<file path="src/rtl/datapath_pkg.sv">
// Shared widths and bus-source encoder codes for the bus-based CPU datapath.
package datapath_pkg;

    localparam int unsigned WIDTH_DEFAULT = 32;
    localparam int unsigned ENC_W         = 5;
    localparam int unsigned NUM_GPR       = 16;
    localparam int unsigned NUM_SRC       = 24;
    localparam int unsigned NUM_CODES     = 32;

    localparam logic [ENC_W-1:0] SRC_R0     = 5'd0;
    localparam logic [ENC_W-1:0] SRC_HI     = 5'd16;
    localparam logic [ENC_W-1:0] SRC_LO     = 5'd17;
    localparam logic [ENC_W-1:0] SRC_ZHI    = 5'd18;
    localparam logic [ENC_W-1:0] SRC_ZLO    = 5'd19;
    localparam logic [ENC_W-1:0] SRC_PC     = 5'd20;
    localparam logic [ENC_W-1:0] SRC_MDR    = 5'd21;
    localparam logic [ENC_W-1:0] SRC_INPORT = 5'd22;
    localparam logic [ENC_W-1:0] SRC_Y      = 5'd23;
    localparam logic [ENC_W-1:0] SRC_NONE   = 5'd31;

endpackage

</file>
<file path="src/rtl/datapath_reg32.sv">
// Async-clear, enable-load register used for every datapath register.
module reg32 #(
    parameter int unsigned W = 32
) (
    input  logic         clk,
    input  logic         rst_n,
    input  logic         en,
    input  logic [W-1:0] d,
    output logic [W-1:0] q
);

    always_ff @(posedge clk or negedge rst_n) begin
        if (!rst_n) begin
            q <= '0;
        end else if (en) begin
            q <= d;
        end
    end

endmodule

</file>
<file path="src/rtl/datapath.sv">
// Bus-based CPU datapath: register file, source encoder, bus mux and small ALU.
// Optional signed multiply in the ALU when DATAPATH_MUL_EN is defined.
module datapath
    import datapath_pkg::*;
#(
    parameter int unsigned WIDTH = WIDTH_DEFAULT
) (
    input  logic             Clock,
    input  logic             R0in,  input logic R1in,  input logic R2in,  input logic R3in,
    input  logic             R4in,  input logic R5in,  input logic R6in,  input logic R7in,
    input  logic             R8in,  input logic R9in,  input logic R10in, input logic R11in,
    input  logic             R12in, input logic R13in, input logic R14in, input logic R15in,
    input  logic             HIin,
    input  logic             LOin,
    input  logic             PCin,
    input  logic             MDRin,
    input  logic             INPORTin,
    input  logic             Zin,
    input  logic             Yin,
    input  logic             MARin,
    input  logic             IRin,
    input  logic             AND,
    input  logic             R0out,  input logic R1out,  input logic R2out,  input logic R3out,
    input  logic             R4out,  input logic R5out,  input logic R6out,  input logic R7out,
    input  logic             R8out,  input logic R9out,  input logic R10out, input logic R11out,
    input  logic             R12out, input logic R13out, input logic R14out, input logic R15out,
    input  logic             HIout,
    input  logic             LOout,
    input  logic             ZHIout,
    input  logic             ZLOout,
    input  logic             PCout,
    input  logic             MDRout,
    input  logic             INPORTout,
    input  logic             Zout,
    input  logic             Yout,
    input  logic             Read,
    input  logic             IncPC,
`ifdef DATAPATH_MUL_EN
    input  logic             MUL,
`endif
    input  logic [WIDTH-1:0] Mdatain,
    output logic [WIDTH-1:0] busMuxOut,
    output logic [ENC_W-1:0] encoderOut,
    output logic [WIDTH-1:0] BusMuxInR0,  output logic [WIDTH-1:0] BusMuxInR1,
    output logic [WIDTH-1:0] BusMuxInR2,  output logic [WIDTH-1:0] BusMuxInR3,
    output logic [WIDTH-1:0] BusMuxInR4,  output logic [WIDTH-1:0] BusMuxInR5,
    output logic [WIDTH-1:0] BusMuxInR6,  output logic [WIDTH-1:0] BusMuxInR7,
    output logic [WIDTH-1:0] BusMuxInR8,  output logic [WIDTH-1:0] BusMuxInR9,
    output logic [WIDTH-1:0] BusMuxInR10, output logic [WIDTH-1:0] BusMuxInR11,
    output logic [WIDTH-1:0] BusMuxInR12, output logic [WIDTH-1:0] BusMuxInR13,
    output logic [WIDTH-1:0] BusMuxInR14, output logic [WIDTH-1:0] BusMuxInR15,
    output logic [WIDTH-1:0] BusMuxInHI,
    output logic [WIDTH-1:0] BusMuxInLO,
    output logic [WIDTH-1:0] BusMuxInZhi,
    output logic [WIDTH-1:0] BusMuxInZlo,
    output logic [WIDTH-1:0] BusMuxInPC,
    output logic [WIDTH-1:0] BusMuxInMDR,
    output logic [WIDTH-1:0] BusMuxInInport,
    output logic [WIDTH-1:0] BusMuxInY,
    input  logic             Resetn
);

    logic [NUM_GPR-1:0]   r_in;
    logic [NUM_GPR-1:0]   r_out;
    logic [NUM_SRC-1:0]   src_sel;
    logic [WIDTH-1:0]     r_q [NUM_GPR];
    logic [WIDTH-1:0]     src [NUM_CODES];
    logic [WIDTH-1:0]     hi_q, lo_q, pc_q, ir_q, mar_q, mdr_q, inport_q, y_q, zhi_q, zlo_q;
    logic [WIDTH-1:0]     mdr_d;
    logic [2*WIDTH-1:0]   alu_z;
    logic                 unused_regs;

    assign r_in  = {R15in, R14in, R13in, R12in, R11in, R10in, R9in, R8in,
                    R7in,  R6in,  R5in,  R4in,  R3in,  R2in,  R1in, R0in};
    assign r_out = {R15out, R14out, R13out, R12out, R11out, R10out, R9out, R8out,
                    R7out,  R6out,  R5out,  R4out,  R3out,  R2out,  R1out, R0out};

    // Bit position equals encoder code; Zout is an alias for the Z low half.
    assign src_sel = {Yout, INPORTout, MDRout, PCout, ZLOout | Zout, ZHIout, LOout, HIout, r_out};

    for (genvar g = 0; g < int'(NUM_GPR); g++) begin : g_gpr
        reg32 #(.W(WIDTH)) u_r (.clk(Clock), .rst_n(Resetn), .en(r_in[g]), .d(busMuxOut), .q(r_q[g]));
    end

    assign mdr_d = Read ? Mdatain : busMuxOut;

    reg32 #(.W(WIDTH)) u_hi     (.clk(Clock), .rst_n(Resetn), .en(HIin),     .d(busMuxOut),            .q(hi_q));
    reg32 #(.W(WIDTH)) u_lo     (.clk(Clock), .rst_n(Resetn), .en(LOin),     .d(busMuxOut),            .q(lo_q));
    reg32 #(.W(WIDTH)) u_pc     (.clk(Clock), .rst_n(Resetn), .en(PCin),     .d(busMuxOut),            .q(pc_q));
    reg32 #(.W(WIDTH)) u_ir     (.clk(Clock), .rst_n(Resetn), .en(IRin),     .d(busMuxOut),            .q(ir_q));
    reg32 #(.W(WIDTH)) u_mar    (.clk(Clock), .rst_n(Resetn), .en(MARin),    .d(busMuxOut),            .q(mar_q));
    reg32 #(.W(WIDTH)) u_mdr    (.clk(Clock), .rst_n(Resetn), .en(MDRin),    .d(mdr_d),                .q(mdr_q));
    reg32 #(.W(WIDTH)) u_inport (.clk(Clock), .rst_n(Resetn), .en(INPORTin), .d(busMuxOut),            .q(inport_q));
    reg32 #(.W(WIDTH)) u_y      (.clk(Clock), .rst_n(Resetn), .en(Yin),      .d(busMuxOut),            .q(y_q));
    reg32 #(.W(WIDTH)) u_zhi    (.clk(Clock), .rst_n(Resetn), .en(Zin),      .d(alu_z[2*WIDTH-1:WIDTH]), .q(zhi_q));
    reg32 #(.W(WIDTH)) u_zlo    (.clk(Clock), .rst_n(Resetn), .en(Zin),      .d(alu_z[WIDTH-1:0]),     .q(zlo_q));

    // IR and MAR feed the control unit / memory, which sit outside this slice.
    assign unused_regs = ^{ir_q, mar_q};

    // Priority encoder: scanning downward leaves the lowest active code.
    always_comb begin
        encoderOut = SRC_NONE;
        for (int i = int'(NUM_SRC) - 1; i >= 0; i--) begin
            if (src_sel[i]) begin
                encoderOut = ENC_W'(i);
            end
        end
    end

    // Unused codes (including SRC_NONE) read as zero, so an idle bus is 0.
    always_comb begin
        for (int i = 0; i < int'(NUM_CODES); i++) begin
            src[i] = '0;
        end
        for (int i = 0; i < int'(NUM_GPR); i++) begin
            src[int'(SRC_R0) + i] = r_q[i];
        end
        src[SRC_HI]     = hi_q;
        src[SRC_LO]     = lo_q;
        src[SRC_ZHI]    = zhi_q;
        src[SRC_ZLO]    = zlo_q;
        src[SRC_PC]     = pc_q;
        src[SRC_MDR]    = mdr_q;
        src[SRC_INPORT] = inport_q;
        src[SRC_Y]      = y_q;
    end

    assign busMuxOut = src[encoderOut];

`ifdef DATAPATH_MUL_EN
    logic signed [2*WIDTH-1:0] mul_a, mul_b;
    assign mul_a = {{WIDTH{y_q[WIDTH-1]}}, y_q};
    assign mul_b = {{WIDTH{busMuxOut[WIDTH-1]}}, busMuxOut};
`endif

    // ALU: A = Y, B = bus; IncPC uses B alone so PC+1 needs no Y load.
    always_comb begin
        alu_z = '0;
        if (IncPC) begin
            alu_z = {{WIDTH{1'b0}}, busMuxOut + WIDTH'(1)};
        end
`ifdef DATAPATH_MUL_EN
        else if (MUL) begin
            alu_z = (2*WIDTH)'(mul_a * mul_b);
        end
`endif
        else if (AND) begin
            alu_z = {{WIDTH{1'b0}}, y_q & busMuxOut};
        end else begin
            alu_z = {{WIDTH{1'b0}}, y_q - busMuxOut};
        end
    end

    assign BusMuxInR0  = r_q[0];  assign BusMuxInR1  = r_q[1];
    assign BusMuxInR2  = r_q[2];  assign BusMuxInR3  = r_q[3];
    assign BusMuxInR4  = r_q[4];  assign BusMuxInR5  = r_q[5];
    assign BusMuxInR6  = r_q[6];  assign BusMuxInR7  = r_q[7];
    assign BusMuxInR8  = r_q[8];  assign BusMuxInR9  = r_q[9];
    assign BusMuxInR10 = r_q[10]; assign BusMuxInR11 = r_q[11];
    assign BusMuxInR12 = r_q[12]; assign BusMuxInR13 = r_q[13];
    assign BusMuxInR14 = r_q[14]; assign BusMuxInR15 = r_q[15];
    assign BusMuxInHI     = hi_q;
    assign BusMuxInLO     = lo_q;
    assign BusMuxInZhi    = zhi_q;
    assign BusMuxInZlo    = zlo_q;
    assign BusMuxInPC     = pc_q;
    assign BusMuxInMDR    = mdr_q;
    assign BusMuxInInport = inport_q;
    assign BusMuxInY      = y_q;

endmodule

</file>
<file path="config.mk">
export PLATFORM = ihp-sg13g2
export DESIGN_NAME = datapath
export DESIGN_NICKNAME = d
export VERILOG_FILES = /design/src/rtl/datapath_pkg.sv /design/src/rtl/datapath_reg32.sv /design/src/rtl/datapath.sv
export SDC_FILE = /design/constraint.sdc
export NUM_CORES = 2
export LEC_CHECK = 0
export BUFFER_PORTS_ARGS = -buffer_cell sg13g2_buf_2
export CORE_MARGIN = 20
export CORE_UTILIZATION = 56
export CTS_BUF_LIST = sg13g2_buf_4 sg13g2_buf_8 sg13g2_buf_16
export DETAILED_ROUTE_END_ITERATION = 10
export GPL_ROUTABILITY_DRIVEN = 0
export GPL_TIMING_DRIVEN = 0
export PLACE_DENSITY = 0.83
export SLEW_MARGIN = 0
export SYNTH_ARGS = -nofsm -noshare
export SYNTH_HDL_FRONTEND = slang
export SYNTH_SLANG_ARGS = --single-unit
</file>
<file path="constraint.sdc">
create_clock -name Clock -period 5.2 [get_ports Clock]
set_clock_uncertainty 0.1 [all_clocks]
set_input_delay 0.52 -clock Clock [delete_from_list [all_inputs] [get_ports Clock]]
set_output_delay 0.52 -clock Clock [all_outputs]
set_load 0.005 [all_outputs]
</file>
Yosys cells after proc, flatten, opt, wreduce, memory -nomap -nowiden
Cells that the tools add are included.
{"block": "word_totals", "reg_bits": 768, "output_inout_bits": 805, "wordCells": 60}
{"block": "op_classes", "muxes": 30, "magnitude_cmp": 1, "n_addsub": 2, "n_bitwise": 3}
{"cell": "binary-select mux 32 bit (select 5 bit)", "n": 1}
{"cell": "two-way mux 32 bit", "n": 5}
{"cell": "two-way mux 5 bit", "n": 23}
{"cell": "adder 32 x 1 -> 32 bit, second input constant", "n": 1}
{"cell": "AND 32 bit", "n": 1}
{"cell": "subtractor 32 bit", "n": 1}
{"cell": ">= comparator 6 bit, second input constant", "n": 1}
{"cell": "inverter 5 -> 6 bit", "n": 1}
{"cell": "two-way mux 4 bit", "n": 1}
{"cell": "OR 1 bit", "n": 1}

Longest topological paths before layout
{"block": "logic_depth", "ltp_word": 31, "ltp_mapped": 37}

Cells and area by module
Synthesis repeated with hierarchy kept, for this count alone.
{"block": "hier_totals", "cells_unflattened": 3065, "hier_area_um2": 76210.4}
{"mod": "reg32", "seq_area_each_um2": 1567.6, "cells_each": 68, "n_inst": 24, "area_each_um2": 2333.3}
{"mod": "datapath", "seq_area_each_um2": 0.0, "cells_each": 1433, "n_inst": 1, "area_each_um2": 20210.7}

Least setup slack after synthesis
Ideal clock, no wire load.
{"block": "synth_path", "path_type": "input-to-reg", "from": "input port R15out", "to": "register u_zlo.q[31]", "stages": 32, "t_arrival_ns": 4.257, "setup_slack_ns": 0.716, "n_path_buf": 9, "setup_time_ns": 0.127, "path_cell_list": "buf_4 nor4_2 a21oi_2 o21ai_1 buf_4 inv_8 buf_16 mux4_1 nor2b_1 or4_1 and2_1 buf_1 buf_4 nor3_2 nand3_1 or4_1 or4_1 buf_4 nor4_2 and4_1 buf_4 and4_1 buf_4 nand4_1 buf_4 or4_1 nand2b_2 nor3_2 and2_2 xnor2_1 a221oi_1 a22oi_1"}
{"block": "synth_via", "elab_chain_cells": 23, "elab_cells_between_ends": 25}
{"element": "start, declared", "line": "datapath.sv:26", "rtl": "input logic R12out, input logic R13out, input logic R14out, input logic R15out,"}
{"element": "two-way mux 5 bit * (16 in series)", "line": "datapath.sv:105", "rtl": "if (src_sel[i]) begin"}
{"element": "inverter 5 -> 6 bit (implied by the code) *", "line": "datapath.sv:129", "rtl": "assign busMuxOut = src[encoderOut];"}
{"element": "binary-select mux 32 bit (select 5 bit) *", "line": "datapath.sv:129"}
{"element": "two-way mux 32 bit (implied by the code) * (2 in series)", "line": "datapath.sv:129"}
{"element": "subtractor 32 bit or AND 32 bit (tied branches)", "line": "datapath.sv:151, datapath.sv:149"}
{"element": "two-way mux 32 bit", "line": "datapath.sv:148", "rtl": "else if (AND) begin"}
{"element": "two-way mux 32 bit *", "line": "datapath.sv:140", "rtl": "if (IncPC) begin"}
{"element": "end signal, assigned", "line": "datapath_reg32.sv:14", "rtl": "q <= '0;"}
{"element": "end signal, assigned", "line": "datapath_reg32.sv:16", "rtl": "q <= d;"}
{"element": "end, declared", "line": "datapath_reg32.sv:9", "rtl": "output logic [W-1:0] q"}
Mark *: on every way between the ends. The rest lies on a longest branch, timed or not. The select of a mux whose other input is x is not followed.
A chain may end at the register's enable or synchronous reset.

Worst setup path after layout
{"block": "layout_path", "from": "input port ZLOout", "to": "register u_zlo.q[14]"}
{"block": "layout_via", "elab_chain_cells": 28, "elab_cells_between_ends": 30}
{"element": "start, declared", "line": "datapath.sv:30", "rtl": "input logic ZLOout,"}
{"element": "OR 1 bit *", "line": "datapath.sv:79", "rtl": "assign src_sel = {Yout, INPORTout, MDRout, PCout, ZLOout | Zout, ZHIout, LOout, HIout, r_out};"}
{"element": "two-way mux 5 bit * (20 in series)", "line": "datapath.sv:105"}
{"element": "inverter 5 -> 6 bit (implied by the code) *", "line": "datapath.sv:129"}
{"element": "binary-select mux 32 bit (select 5 bit) *", "line": "datapath.sv:129"}
{"element": "two-way mux 32 bit (implied by the code) * (2 in series)", "line": "datapath.sv:129"}
{"element": "subtractor 32 bit or AND 32 bit (tied branches)", "line": "datapath.sv:151, datapath.sv:149"}
{"element": "two-way mux 32 bit", "line": "datapath.sv:148"}
{"element": "two-way mux 32 bit *", "line": "datapath.sv:140"}
Marked as above.

==> qor.csv <==
metric,value,unit
GRT Util Overall,0.2310,
CTS max path bufs,3,
Power per Cell Area,271.8,nW/um2
CP endpoint kind,register,
first-pass GRT wire length,377900,um
drt wl/cell,54.16,um
fin worst setup slack,-0.04424,ns
final slew viol count,0,
"reg-to-reg slack, setup",0.88,ns
Std-Cell Rows,91,
Synth-to-Final Area Change,25.85,%
io pins,892,
ranking of synthesized cells by area,"dfrbpq_1, a21oi_1, mux4_1",
"top cells by count, synth","nor2_1, a21oi_1, dfrbpq_1, buf_1, mux2_1",
Detailed Route Iter0 Violations,5640,
total power,23.52,mW
final number of setup-violating endpoints,7,
CTS Root Cell,buf_16,
status,finished with violations,
Worst-path clk slew,0.03,ns
Final Cycle Share,1.009,
Post-Syn Area,68750,um2
crit path max-delay cell type,a221oi_1,
hold endpoint,g_gpr[15].u_r.q[2],
post-synth cell types,41,
worst-skew pair later-pin latency,0.36,ns
CP Class,in -> reg,
largest area contributor in the synthesized netlist,dfrbpq_1,
Synth Instances,3822,
DIE AREA,152400,um2
minimum clock period,5.244,ns
CP arrival,5.38,ns
vias in the first global route,37410,
area share of the largest cell type after synthesis,0.5244,
share of layout cells above drive strength 1,0.2196,
CP bufs+invs,22,
failing checks,"fanout limit, setup timing",
post-detail-place hpwl,230200,um
Die Ht,390.4,um
count of input and output buffers,822,
synthesized area per cell,17.99,um2
Synth Register Bits,736,
critical path required time,5.34,ns
clock tree from TritonCTS,done,
CTS Buf Count,109,
Total Wirelength,287100,um
maxcap violations,0,
Worst-Margin Slew,0.4841,ns
core region area,120400,um2
"Warnings, synthesis",1,
Via density,7.864,
Peak Freq,190.7,MHz
P_leak,2831,nW
Die W,390.4,um
R2R depth,27,
H-tree depth,4,
CTS Sinks,736,
nets,5386,
Antenna Cells,0,
Initial DRT Pass Iterations,6,
RR Startpoint,g_gpr[8].u_r.q[0],
worst-path fanout max,8,
max-fanout violation count,1,
delay of the slowest critical-path stage,0.28,ns
Worst slew margin,0.8069,
hold depth,2,
DRT antenna net count,0,
top-count cell post-synth,nor2_1,
worst flop-to-flop path endpoint,u_zlo.q[31],
CP startpoint kind,primary input,
Hold Crit Class,reg -> reg,
"Hold Vio Cnt, Final",0,
sequential share of the synthesized area,0.5244,
main flop type after synthesis,dfrbpq_1,
GR Overflow Total,0,
antenna violations before repair,1,
via count,41688,
Hold Crit Start,g_gpr[15].u_r.q[2],
most frequent CP cell,buf_1,
DRC violations left,0,
largest net degree at the start of global routing,17,
tap cells,0,
Initial Utilization,0.5712,
hold buffers post-CTS,0,
Worst path top cell family by delay,buffers and inverters,
Peak VDD IR,6.582,mV
"worst slack, placed",-5.158,ns
WHS,0.2170,ns
kinds of logic (layout without fill, tap and decap cells):
kind of cell,Yosys count,after routing,synth area share
xor+xnor,46,46,0.009712
flops,736,736,0.5244
compound gates,1042,1042,0.1437
mux,322,322,0.1294
buf+inv,557,2005,0.06511
other cells,1,32,0.0001056
simple gates,1118,1118,0.1276
worst max path at each step:
| stage | start | to | slack, ns | cells after the start |
|---|---|---|---|---|
| after floorplan | R15out | u_zlo.q[31] | 0.72 | 32 |
| after global placement | Resetn | u_mdr.q[28] | -4.63 | 1 |
| after detailed placement | R11out | g_gpr[12].u_r.q[30] | -5.16 | 41 |
| after CTS | HIout | u_zlo.q[31] | 0.002 | 39 |
| after global routing | ZLOout | u_zlo.q[14] | -0.16 | 43 |
| final | ZLOout | u_zlo.q[14] | -0.04 | 43 |
stage by stage:
stage	util	area (um2)	TNS, ns	cells
3_5_place_dp	0.6633	79830	-1379.49	5143
2_1_floorplan	-	68980	0	3853
5_1_grt	0.7189	86530	-0.3924	5301
6_report	0.7189	86530	-0.1562	5301
4_1_cts	0.7129	85810	0	5265
3_3_place_gp	0.6350	76440	-3027.78	4675
power by group:
group          switching (mW)  internal (mW)
registers                1.27           9.87
logic                    4.34           3.08
clock network            1.81           3.16
total                    7.41           16.1
cell type report:
type,instances,area (um2)
buffer,465,4180
clock buffer,113,5126
fill,5067,33830
inverter,92,551.6
multi-input combinational,2528,28310
sequential,736,36060
tie,32,232.2
timing repair buffer,1335,12070
worst reg2reg max path, delay by kind of cell, from the launching register on:
kind	cells	stage delay, ns
compound gates	3	0.33
simple gates	14	2.37
xor+xnor	1	0.08
flops	1	0.24
buf+inv	7	0.82
mux	2	0.25
flip-flops by register name (all words and copies together) (netlist names):
register     cells
g_gpr.u_r.q    512
u_hi.q          32
u_inport.q      32
u_lo.q          32
u_mdr.q         32
u_pc.q          32
u_y.q           32
u_zlo.q         32
layer usage:
metal | wire, um | vias up | GRT usage
Metal5 | 6677 | - | 0.01219
Metal4 | 42420 | 412 | 0.05895
Metal3 | 127100 | 4365 | 0.3749
Metal2 | 110800 | 19957 | 0.4931
Metal1 | - | 16954 | -
placed cells by master (no fill, tap or decap), types with 5 or more instances in the layout:
cell type and count:
a22oi_1 75, inv_2 6, o21ai_1 153, mux2_1 162
nor3_1 20, inv_4 5, or2_1 21, nor2b_1 14
tielo 32, buf_16 122, a221oi_1 34, buf_8 47
buf_4 68, a21o_1 20, or4_1 8, a21oi_2 7
mux4_1 153, nand4_1 18, nand2b_1 9, nor3_2 8
nor4_1 5, and2_1 25, nor2_1 767, buf_2 875
nand3_1 54, or3_1 6, and3_1 7, buf_1 801
nor4_2 6, nand2_2 7, nand3b_1 6, nand2_1 129
dfrbpq_1 736, xnor2_1 45, inv_1 80, a21oi_1 753
mux2_2 7
timing repair:
| action | 4_1_cts | 5_1_grt |
|---|---|---|
| pin swaps | 5 | 30 |
| gates resized for setup | 172 | 70 |
| cloned | 0 | 0 |
| setup buffers | 9 | 36 |
| endpoints found under the setup margin | 464 | 42 |
Power figures use the tool's default switching activity.
